<file path="src/rtl/sw_btn_io_ctrl.sv">
// sw_btn_io_ctrl
//   Switch/button input controller on the CPU peripheral bus. Each raw input is
//   synchronised and debounced. Accepted level changes latch sticky pending bits
//   (switches: either edge; buttons: press only). The pending bits drive a maskable
//   level interrupt. Status, pending and mask are read through a word-addressed
//   register file.
//
// Ports
//   clk, rst            system clock, asynchronous active-high reset
//   sw, btn             raw switch / button levels (asynchronous to clk)
//   led_out             LED register value, shown in STATUS
//   counter0..2_out     counter outputs, shown in STATUS
//   cs, we, addr        bus select, write strobe, word offset
//   cpu_data2bus        write data
//   cpu_data4bus        read data (combinational)
//   irq                 interrupt request, |(pend & mask)
//
// Register map
//   0 STATUS (RO)  [31]=counter0 [30]=counter1 [29]=counter2
//                  [NIN+7:NIN]=led_out [NIN-1:0]={btn q, sw q}
//   1 PEND   (W1C) [NIN-1:0]
//   2 MASK   (RW)  [NIN-1:0]
//   3 reads 0, writes ignored
module sw_btn_io_ctrl #(
   parameter int unsigned N_SW      = 8,
   parameter int unsigned N_BTN     = 4,
   parameter int unsigned DB_CYCLES = 16
) (
   input  logic             clk,
   input  logic             rst,
   input  logic [N_SW-1:0]  sw,
   input  logic [N_BTN-1:0] btn,
   input  logic [7:0]       led_out,
   input  logic             counter0_out,
   input  logic             counter1_out,
   input  logic             counter2_out,
   input  logic             cs,
   input  logic             we,
   input  logic [1:0]       addr,
   input  logic [31:0]      cpu_data2bus,
   output logic [31:0]      cpu_data4bus,
   output logic             irq
);

   localparam int unsigned NIN = N_SW + N_BTN;
   localparam int unsigned CW  = $clog2(DB_CYCLES);
   localparam logic [CW-1:0] CntMax = CW'(DB_CYCLES - 1);

   logic [NIN-1:0] raw;
   logic [NIN-1:0] sync1_q, sync2_q;
   logic [NIN-1:0] q_q, q_d;
   logic [CW-1:0]  cnt_q [NIN];
   logic [CW-1:0]  cnt_d [NIN];
   logic [NIN-1:0] ev;
   logic [NIN-1:0] clr;
   logic [NIN-1:0] pend_q, pend_d;
   logic [NIN-1:0] mask_q, mask_d;
   logic           unused_wdata;

   // Bit order {btn, sw} matches the STATUS/PEND/MASK layouts.
   assign raw = {btn, sw};
   assign unused_wdata = ^cpu_data2bus[31:NIN];

   // Debounce: a new level is taken only after DB_CYCLES consecutive differing samples.
   always_comb begin
      for (int i = 0; i < NIN; i++) begin
         q_d[i]   = q_q[i];
         cnt_d[i] = cnt_q[i];
         if (sync2_q[i] == q_q[i]) begin
            cnt_d[i] = '0;
         end else if (cnt_q[i] == CntMax) begin
            q_d[i]   = sync2_q[i];
            cnt_d[i] = '0;
         end else begin
            cnt_d[i] = cnt_q[i] + 1'b1;
         end
      end
   end

   // Events come from next-q so pend sets on the same edge q flips.
   always_comb begin
      ev = '0;
      for (int i = 0; i < NIN; i++) begin
         if (i < N_SW) ev[i] = q_d[i] ^ q_q[i];
         else          ev[i] = q_d[i] & ~q_q[i];
      end
   end

   assign clr = (cs && we && addr == 2'd1) ? cpu_data2bus[NIN-1:0] : '0;

   always_comb begin
      pend_d = (pend_q & ~clr) | ev;  // set wins over a same-cycle clear
      mask_d = mask_q;
      if (cs && we && addr == 2'd2) mask_d = cpu_data2bus[NIN-1:0];
   end

   always_ff @(posedge clk or posedge rst) begin
      if (rst) begin
         sync1_q <= '0;
         sync2_q <= '0;
         q_q     <= '0;
         pend_q  <= '0;
         mask_q  <= '0;
         for (int i = 0; i < NIN; i++) cnt_q[i] <= '0;
      end else begin
         sync1_q <= raw;
         sync2_q <= sync1_q;
         q_q     <= q_d;
         pend_q  <= pend_d;
         mask_q  <= mask_d;
         for (int i = 0; i < NIN; i++) cnt_q[i] <= cnt_d[i];
      end
   end

   assign irq = |(pend_q & mask_q);

   always_comb begin
      cpu_data4bus = '0;
      unique case (addr)
         2'd0: begin
            cpu_data4bus[31]            = counter0_out;
            cpu_data4bus[30]            = counter1_out;
            cpu_data4bus[29]            = counter2_out;
            cpu_data4bus[NIN+7:NIN]     = led_out;
            cpu_data4bus[NIN-1:0]       = q_q;
         end
         2'd1: cpu_data4bus[NIN-1:0] = pend_q;
         2'd2: cpu_data4bus[NIN-1:0] = mask_q;
         2'd3: cpu_data4bus = '0;
         default: cpu_data4bus = '0;
      endcase
   end

endmodule

</file>
<file path="config.mk">
export PLATFORM = asap7
export DESIGN_NAME = sw_btn_io_ctrl
export DESIGN_NICKNAME = d
export VERILOG_FILES = /design/src/rtl/sw_btn_io_ctrl.sv
export SDC_FILE = /design/constraint.sdc
export NUM_CORES = 1
export LEC_CHECK = 0
export ABC_AREA = 1
export BUFFER_PORTS_ARGS = -buffer_cell BUFx4_ASAP7_75t_R
export CAP_MARGIN = 20
export CORE_MARGIN = 1
export CORE_UTILIZATION = 45
export CORNER = BC
export CTS_CLUSTER_SIZE = 12
export DETAILED_ROUTE_END_ITERATION = 8
export PLACE_DENSITY_LB_ADDON = 0.15
export SYNTH_ARGS = -nofsm -noshare
export SYNTH_HDL_FRONTEND = slang
export SYNTH_SLANG_ARGS = --single-unit
</file>
<file path="constraint.sdc">
# times in ps, capacitances in fF
create_clock -name clk -period 285 [get_ports clk]
set_input_delay 57 -clock clk [delete_from_list [all_inputs] [get_ports clk]]
set_output_delay 57 -clock clk [all_outputs]
set_load 5 [all_outputs]
</file>
==> results.ini, run 1 <==
[worst_setup_path]
worstSetupStartpointType=input pin
worstReg2RegStart=cnt_q[36]
path_depth=6
cp_max_fo=14
critical_path.top_delay_family=buffers and inverters
crit_buf_inv=4
cp_data_arrival_time_ps=183
max_stage_delay_ps=30
rrSetupSlack_ps=149
endpoint=cpu_data4bus[9]
required_ps=228
worstSetupPathType=input pin to output port
worstSetupEndpointType=output port
reg2regPathDepth=5
crit_chain=BUFx4 > INVx2 > NOR2x2 > INVx2 > OAI21x1 > BUFx4
crit_start=addr[1]
cpMaxStageDelayCell=INVx2
rr_endpoint=q_q[2]

[placed_design]
port_buffers=64
placed_area_um2=89.14
dp_hpwl_um=949.2
gp_congestion=0.5608

[clock_tree]
cts_buffers=9
postCtsSetupRepairBufs=0
cts.path.max_buffers=2
clock_latency_ps=50
cts_tree=built
cts-htree-levels=3
cts_num_sinks=108
ctsHoldBuffers=0
cts.clk_slew.worst_paths_ps=22
root_buffer=BUFx4
post_cts_resized=0

[timing]
final-setup-viol-count=0
timing.fmax_mhz=4175
drv_slew=0
period_needed_ps=239.5
tightest_slew_ps=83.64
finClkSkew_ps=3.582
fin_crit_sh_pct=84.05
tns_ps=0
rsz0062_at_grt=no
maxSlewHeadroom_pct=73.86
final_hold_viol_count=0

[route]
routed-wl-m3_um=641
num_vias=4627
vias_per_cell=5.894
post_drt_wl_per_cell_um=1.603
m2_length_um=460
routed_wl_um=1258
drc=0
drt_pass1_iterations=4
m4_length_um=84
drtIter0Drc=86
drtAntennaViolNets=0

[run]
maxCapViolCount=0

[die]
start_util_pct=46.24
core.rowCount=47
pin_count=94
die_w_um=15.00
core-area_um2=164.5
die_height_um=15.00
die_area_um2=225.0

[yosys]
synth_area_leaders=DFFASRHQNx1 (54%), OAI21x1 (8.0%), NAND2x1 (7.2%), INVx1 (5.4%), NOR2x1 (5.3%)
synth_seq_cells=108
synth_area_um2=76.05
yosysSeqAreaShare_pct=53.83
yosys.area.top_type=DFFASRHQNx1
avgSynthCellArea_um2=0.1500
synth_cell_types=24
yosysWarnings=1
synth_cells=507
yosysTopAreaCellShare_pct=53.83

[cells_and_area]
diodes=0
final_cell_mix=DFFASRHQNx1 (108), TIEHIx1 (108), INVx1 (93)
multi_input_area_um2=29.07
nets=747
regArea_um2=40.94
postLayoutCellArea_um2=91.29
n_fill_cell=867
syn2layout_area_growth_pct=20.03
drive_gt1_share_pct=21.56

[power_and_ir_drop]
sw_frac_of_total_pct=33.41
p_clk_share_pct=33.0
p_comb_share_pct=22.3
leakage_nw=41.31
p_int_mw=0.7412
total_power_mw=1.113
pwr_density_cell_nw_per_um2=12190
pwr-share-seq_pct=44.6
worst_ir_drop_vdd_mv=4.044
switching_power_mw=0.3719

[status]
status=complete, no violations

[grt]
grt.total_usage_pct=7.108
grt_pass1_wl_um=2074
grt_overflow_total=0
grt_start_max_net_pins=36
grt_pass1_vias=4475

[hold_path]
hold_path.class=input pin to flip-flop

-- through the flow --
step | hold slack, ps | utilization (%) | worst slack (ps) | cells
2_1_floorplan | 30.83 | - | 28.87 | 622
3_3_place_gp | 30.98 | 54.20 | 46.51 | 769
3_5_place_dp | 31.12 | 54.20 | 47.07 | 769
4_1_cts | 6.289 | 55.51 | 45.73 | 785
5_1_grt | 4.448 | 55.51 | 39.41 | 785
6_report | 8.888 | 55.51 | 45.46 | 785
-- power groups by stage --
stage | logic, mW | registers (mW) | clock network, mW
floorplan | 0.195 | 0.507 | 0
detailed placement | 0.249 | 0.510 | 0
global placement | 0.246 | 0.508 | 0
CTS | 0.250 | 0.497 | 0.377
global route | 0.262 | 0.500 | 0.390
finish | 0.249 | 0.497 | 0.368
-- final cells by class --
class / count / share of cell area, %
clock inverters: 1 / 0.1118
tie cells: 117 / 5.606
well taps: 94 / 3.003
flip-flops and latches: 108 / 44.85
clock buffers: 15 / 2.236
multi-input cells: 284 / 31.85
inverters: 97 / 4.712
repair buffers: 69 / 7.635
-- flip-flops by register name, summed over array words and instances, names as in the netlist --
name and cells:
q_q 12, mask_q 12, cnt_q 48, pend_q 12
sync1_q 12, sync2_q 12
-- worst reg2reg max path, stage delays in order, from the launching register on --
cell         delay (ps)
DFFASRHQNx1          52
NOR2x1               15
NAND2x1              16
NOR2x1               20
INVx1                10
OAI21x1              10
-- kinds of logic (layout without fill, tap and decap cells) --
logic type,after synthesis,count (layout),synth area share [%]
and+or+nand+nor,189,189,23.04
buffers and inverters,113,182,7.822
DFF,108,108,53.83
AOI/OAI and AO/OA,83,83,12.65
xor gates and xnor gates,12,12,2.531
other,2,117,0.1150
-- routing by layer --
metal	up-vias	GRT usage [%]	part of all wire, %
M3	194	14.20	51
M2	2590	15.37	37
M1	1781	-	-
M4	62	1.817	6.7
M6	0	0	0
M5	0	3.527	5.7
M7	-	0	0
-- worst min-delay path by stage --
stage / start / to / slack [ps] / depth (start not counted)
after floorplan: sync1_q[0] / sync2_q[0] / 31 / 1
after global placement: sync1_q[5] / sync2_q[5] / 31 / 1
after detailed placement: sync1_q[5] / sync2_q[5] / 31 / 1
after CTS: sw[4] / sync1_q[4] / 6 / 1
after global routing: sw[4] / sync1_q[4] / 4 / 1
final: sw[0] / sync1_q[0] / 9 / 1
-- cells in the mapped netlist, drive strengths merged --
library cell  number
INV               97
AO21              15
OAI22              2
AND2              32
OA21               2
DFFASRHQN        108
AOI22             12
NOR3               8
BUF               16
TIEHI              1
NAND2             67
TIELO              1
OR2                8
AND3              26
OAI21             52
XOR2              12
NOR2              48
No activity file was read; power rests on OpenSTA's default activity.
==> run 2: changes to the inputs <==
==> constraint.sdc (replaced) <==
# times in ps, capacitances in fF
create_clock -name clk -period 200 [get_ports clk]
set_input_delay 40 -clock clk [delete_from_list [all_inputs] [get_ports clk]]
set_output_delay 40 -clock clk [all_outputs]
set_load 5 [all_outputs]
==> run 2 against run 1 <==
  * The flow now finishes with violations (setup timing)
  * Utilization is 3.2 points higher
  * Global-route usage is 0.30 points higher
  * Sequential cell count stayed put
  * Worst hold slack worse by 6.7 ps
  * Design area is 5.8% higher
  * Final cell count is 7.4% higher
  * Wire length is 2.6% higher
  * Die area stayed put
  * Combinational power is 73% higher
  * Total power is 43% higher
  * Critical path depth stayed put
  * Worst setup slack worse by 59 ps
  * Highest routed layer unchanged
==> results.ini, run 2 (synthesis gave the netlist of run 1 again) <==
[clock_tree]
clock_latency_ps=51  ; was 50 ps
cts_num_sinks=108  ; unchanged
cts_tree=built  ; unchanged
cts_buffers=9  ; unchanged
cts.path.max_buffers=2  ; unchanged
cts.clk_slew.worst_paths_ps=24  ; was 22 ps
root_buffer=BUFx4  ; unchanged
cts-htree-levels=3  ; unchanged

[power_and_ir_drop]
sw_frac_of_total_pct=35.52  ; was 33.41%
leakage_nw=46.88  ; was 41.31 nW
total_power_mw=1.589  ; was 1.113 mW
p_int_mw=1.025  ; was 0.7412 mW
worst_ir_drop_vdd_mv=5.956  ; was 4.044 mV
p_clk_share_pct=28.6  ; was 33.0%
pwr_density_cell_nw_per_um2=16450  ; was 12190 nW/um^2
switching_power_mw=0.5646  ; was 0.3719 mW
p_comb_share_pct=27.1  ; was 22.3%
pwr-share-seq_pct=44.3  ; was 44.6%

[worst_setup_path]
worstSetupStartpointType=flip-flop  ; was input pin
crit_top_cell=NOR2x1
crit_chain=NOR2x1 > NOR2x1 > NAND2x1 > NOR2x1 > NAND2x1 > BUFx6f  ; was BUFx4 > INVx2 > NOR2x2 > INVx2 > OAI21x1 > BUFx4
worstSetupEndpointType=output port  ; unchanged
cp_max_fo=2  ; was 14
critical_path.top_delay_family=simple AND/OR/NAND/NOR gates  ; was buffers and inverters
crit_buf_inv=1  ; was 4
required_ps=160  ; was 228 ps
worstSetupPathType=flip-flop to output port  ; was input pin to output port
cpMaxStageDelayCell=DFFASRHQNx1  ; was INVx2
worstReg2RegStart=q_q[7]  ; was cnt_q[36]
cp_data_arrival_time_ps=173  ; was 183 ps
max_stage_delay_ps=51  ; was 30 ps
crit_start=pend_q[7]  ; was addr[1]

[placed_design]
port_buffers=64  ; unchanged
dp_slack_ps=4.613  ; was 47.07 ps
dp_hpwl_um=964.2  ; was 949.2 um
gp_congestion=0.5571  ; was 0.5608

[route]
drtAntennaViolNets=0  ; unchanged
m2_length_um=481  ; was 460 um
post_drt_wl_per_cell_um=1.531  ; was 1.603 um
drtIter0Drc=124  ; was 86
drc=0  ; unchanged
num_vias=4817  ; was 4627
drt_pass1_iterations=3  ; was 4
vias_per_cell=5.714  ; was 5.894
routed-wl-m3_um=661  ; was 641 um
m4_length_um=77  ; was 84 um
routed_wl_um=1291  ; was 1258 um

[die]
die_area_um2=225.0  ; unchanged
core-area_um2=164.5  ; unchanged
die_w_um=15.00  ; unchanged
die_height_um=15.00  ; unchanged
start_util_pct=46.24  ; unchanged
pin_count=94  ; unchanged
core.rowCount=47  ; unchanged

[cells_and_area]
largest_reg_flops=48  ; unchanged
nets=805  ; was 747
postLayoutCoreUtil_pct=58.74  ; was 55.51%
multi_input_area_um2=29.07  ; unchanged
final_cell_mix=DFFASRHQNx1 (108), TIEHIx1 (108), INVx1 (77)  ; was DFFASRHQNx1 (108), TIEHIx1 (108), INVx1 (93)
n_fill_cell=911  ; was 867
diodes=0  ; unchanged
regArea_um2=40.94  ; unchanged
syn2layout_area_growth_pct=27.03  ; was 20.03%
top_register=cnt_q  ; unchanged
drive_gt1_share_pct=29.77  ; was 21.56%

[timing]
period_needed_ps=213.1
finClkSkew_ps=4.712  ; was 3.582 ps
final-setup-viol-count=6  ; was 0
hold_slack_ps=2.152  ; was 8.888 ps
drv_slew=0  ; unchanged
maxSlewHeadroom_pct=77.35  ; was 73.86%
rsz0062_at_grt=yes  ; was no
timing.fmax_mhz=4693
fin_crit_sh_pct=106.5
final_hold_viol_count=0  ; unchanged
setup_slack_ps=-13.07  ; was 45.46 ps
tightest_slew_ps=72.49  ; was 83.64 ps

[grt]
grt.total_usage_pct=7.411  ; was 7.108%
grt_start_max_net_pins=41  ; was 36
grt_pass1_wl_um=2175  ; was 2074 um
grt_overflow_total=0  ; unchanged
grt_pass1_vias=4784  ; was 4475

[status]
status=complete, but fails checks  ; was complete, no violations
violations=setup timing

[run]
maxCapViolCount=0  ; unchanged

[hold_path]
hold_path.class=input pin to asynchronous set/reset pin  ; was input pin to flip-flop

## run 2: final timing paths
check                               to  slack (ps)  cells after the start
max                                irq         -13                      6
min                          cnt_q[17]           2                      2
max reg2reg                  cnt_q[17]          57                      5
min reg2reg                 sync2_q[1]          31                      1
max in group asynchronous    cnt_q[36]         133                      3
min in group clk           sync1_q[10]           4                      2
## run 2: power groups by stage
stage | logic [mW] | clock network (mW) | registers [mW]
6_report | 0.431 | 0.454 | 0.704
5_1_grt | 0.452 | 0.485 | 0.707
4_1_cts | 0.403 | 0.463 | 0.704
3_5_place_dp | 0.360 | 0 | 0.726
3_3_place_gp | 0.356 | 0 | 0.724
2_1_floorplan | 0.278 | 0 | 0.720
## run 2: routing by layer
layer	part of all wire, %	vias to the layer above	global-route usage, %
M7	0	-	0
M2	37	2670	16.09
M3	51	180	14.82
M6	0	0	0
M5	5.5	0	3.545
M4	6.0	70	1.974
M1	-	1897	-
## run 2: what timing repair did
action / CTS / global route
hold buffers: 12 / 10
setup buffers: 19 / 12
resized for setup: 21 / 18
setup endpoints to repair: 13 / 13
endpoints found under the hold margin: 12 / 10
pin swaps: 1 / 3
## run 2: cell type report
class	count	share of cell area, %
Clock inverter	5	0.4075
Tap cell	94	2.837
Multi-Input combinational cell	284	30.09
Clock buffer	11	1.373
Tie cell	117	5.297
Inverter	97	4.739
Sequential cell	108	42.38
Timing Repair Buffer	127	12.87
## run 2: metrics by stage
step / cells / instance area, um^2 / TNS (ps)
after floorplan: 622 / 81.09 / 0
after global routing: 843 / 96.61 / -69.20
after detailed placement: 774 / 89.87 / 0
after global placement: 774 / 89.87 / 0
final: 843 / 96.61 / -18.19
after CTS: 821 / 94.46 / -27.21
==> run 3: changes to the inputs <==
--- a/config.mk
+++ b/config.mk
@@ -13,6 +13,7 @@
 export CORNER = BC
 export CTS_CLUSTER_SIZE = 12
 export DETAILED_ROUTE_END_ITERATION = 8
+export HOLD_SLACK_MARGIN = 8.0
 export PLACE_DENSITY_LB_ADDON = 0.15
 export SYNTH_ARGS = -nofsm -noshare
 export SYNTH_HDL_FRONTEND = slang
==> run 3 against run 2 <==
  * The flow still finishes with violations (setup timing)
  * Die area is the same
  * Combinational power grew 1%
  * Final cell count grew 1.7%
  * Non-clock buffer count grew 14
  * Worst hold slack gained 10 ps
  * Global-route usage grew 0.086 points
  * Total power grew 0.31%
  * Utilization grew 0.62 points
  * Maximum frequency grew 0.55%
  * Wire length grew 0.70%
  * Clock power is essentially flat
  * Largest cell class unchanged
  * Highest routed layer unchanged
==> results.ini, run 3 (synthesis gave the netlist of run 1 again) <==
[status]
status=complete, but fails checks  ; unchanged
violations=setup timing  ; unchanged

[timing]
setup_slack_ps=-11.91  ; was -13.07 ps
period_needed_ps=211.9  ; was 213.1 ps
hold_slack_ps=12.30  ; was 2.152 ps
final_hold_viol_count=0  ; unchanged
final-setup-viol-count=6  ; unchanged
fin_crit_sh_pct=106.0  ; was 106.5%
drv_slew=0  ; unchanged
maxSlewHeadroom_pct=76.24  ; was 77.35%
tightest_slew_ps=76.03  ; was 72.49 ps
timing.fmax_mhz=4719  ; was 4693 MHz
rsz0062_at_grt=yes  ; unchanged
finClkSkew_ps=4.564  ; was 4.712 ps

[die]
core.rowCount=47  ; unchanged
die_height_um=15.00  ; unchanged
core-area_um2=164.5  ; unchanged
start_util_pct=46.24  ; unchanged
die_area_um2=225.0  ; unchanged
die_w_um=15.00  ; unchanged
pin_count=94  ; unchanged

[grt]
grt_pass1_wl_um=2209  ; was 2175 um
grt_overflow_total=0  ; unchanged
grt_pass1_vias=4914  ; was 4784
grt_start_max_net_pins=41  ; unchanged
grt.total_usage_pct=7.497  ; was 7.411%

[power_and_ir_drop]
total_power_mw=1.594  ; was 1.589 mW
p_comb_share_pct=27.4  ; was 27.1%
leakage_nw=47.49  ; was 46.88 nW
p_clk_share_pct=28.4  ; was 28.6%
sw_frac_of_total_pct=35.44  ; was 35.52%
p_int_mw=1.029  ; was 1.025 mW
pwr_density_cell_nw_per_um2=16330  ; was 16450 nW/um^2
worst_ir_drop_vdd_mv=5.967  ; was 5.956 mV
switching_power_mw=0.5651  ; was 0.5646 mW
pwr-share-seq_pct=44.1  ; was 44.3%

[cells_and_area]
multi_input_area_um2=29.07  ; unchanged
final_cell_mix=DFFASRHQNx1 (108), TIEHIx1 (108), INVx1 (77)  ; unchanged
regArea_um2=40.94  ; unchanged
largest_reg_flops=48  ; unchanged
top_register=cnt_q  ; unchanged
postLayoutCoreUtil_pct=59.36  ; was 58.74%
nets=819  ; was 805
postLayoutCellArea_um2=97.63  ; was 96.61 um^2
syn2layout_area_growth_pct=28.37  ; was 27.03%
diodes=0  ; unchanged
n_fill_cell=914  ; was 911
drive_gt1_share_pct=31.06  ; was 29.77%

[placed_design]
port_buffers=64  ; unchanged
placed_area_um2=89.87  ; unchanged
gp_congestion=0.5571  ; unchanged
dp_hpwl_um=964.2  ; unchanged

[route]
routed-wl-m3_um=677  ; was 661 um
drtAntennaViolNets=0  ; unchanged
post_drt_wl_per_cell_um=1.517  ; was 1.531 um
vias_per_cell=5.737  ; was 5.714
m2_length_um=477  ; was 481 um
routed_wl_um=1300  ; was 1291 um
drt_pass1_iterations=3  ; unchanged
m4_length_um=79  ; was 77 um
drtIter0Drc=113  ; was 124
drc=0  ; unchanged
num_vias=4917  ; was 4817

[worst_setup_path]
crit_top_cell=NOR2x1  ; unchanged
worstSetupPathType=flip-flop to output port  ; unchanged
worstSetupStartpointType=flip-flop  ; unchanged
worstReg2RegStart=q_q[7]  ; unchanged
cp_max_fo=2  ; unchanged
crit_start=pend_q[7]  ; unchanged
cpMaxStageDelayCell=DFFASRHQNx1  ; unchanged
crit_chain=NOR2x1 > NOR2x1 > NAND2x1 > NOR2x1 > NAND2x1 > BUFx6f  ; unchanged
max_stage_delay_ps=51  ; about the same
cp_data_arrival_time_ps=172  ; was 173 ps
required_ps=160  ; about the same
worstSetupEndpointType=output port  ; unchanged

[clock_tree]
cts.clk_slew.worst_paths_ps=23  ; was 24 ps
root_buffer=BUFx4  ; unchanged
cts_buffers=9  ; unchanged
cts_tree=built  ; unchanged
cts.path.max_buffers=2  ; unchanged
clock_latency_ps=51  ; about the same
cts-htree-levels=3  ; unchanged
cts_num_sinks=108  ; unchanged

[hold_path]
hold_path.class=input pin to flip-flop  ; was input pin to asynchronous set/reset pin
min-delay-start=cpu_data2bus[0]

[run]
maxCapViolCount=0  ; unchanged

==> run 3: final cells by class <==
type | count | area share, %
clock buffers | 11 | 1.359
clock inverters | 5 | 0.4032
inverters | 97 | 4.689
multi-input cells | 284 | 29.78
flip-flops and latches | 108 | 41.94
well taps | 94 | 2.808
tie cells | 117 | 5.242
repair buffers | 141 | 13.78
==> run 3: path summary, 6_finish.rpt <==
check                                   to  slack, ps  cells past startpoint
worst max-delay path                   irq        -12                      6
worst min-delay path             mask_q[0]         12                      3
worst max register to register   cnt_q[17]         57                      5
worst min register to register  sync2_q[8]         31                      1
max in group asynchronous        cnt_q[36]        120                      4
min in group asynchronous        cnt_q[17]         14                      3
==> run 3: what timing repair did <==
action                                  4_1_cts  5_1_grt
hold endpoints to repair                     38        1
gates resized for setup                      21       18
endpoints found under the setup margin       13       13
pin swaps                                     1        3
hold buffers                                 35        1
setup buffers                                19       12
==> run 3: critical path, delay by kind of cell (launching register included) <==
| kind | cells | cell delay (ps) |
|---|---|---|
| DFF | 1 | 51 |
| and+or+nand+nor | 5 | 55 |
| buffers and inverters | 1 | 16 |
==> run 3: power groups by stage <==
stage	sequential (mW)	clock (mW)	combinational (mW)
after floorplan	0.720	0	0.278
after global placement	0.724	0	0.356
after detailed placement	0.726	0	0.360
after CTS	0.704	0.463	0.413
after global routing	0.708	0.484	0.459
final	0.704	0.453	0.437
==> run 3: per-layer routing <==
metal	track usage [%]	share of wire [%]
M7	0	0
M6	0	0
M5	3.436	5.0
M4	1.905	6.1
M3	15.33	52
M2	16.09	37
==> run 3: stage by stage <==
stage	std cells	setup slack [ps]	TNS, ps
after CTS	844	-13.43	-27.21
after floorplan	622	47.71	0
after detailed placement	774	4.613	0
after global placement	774	5.290	0
final	857	-11.91	-15.73
after global routing	857	-20.72	-69.15
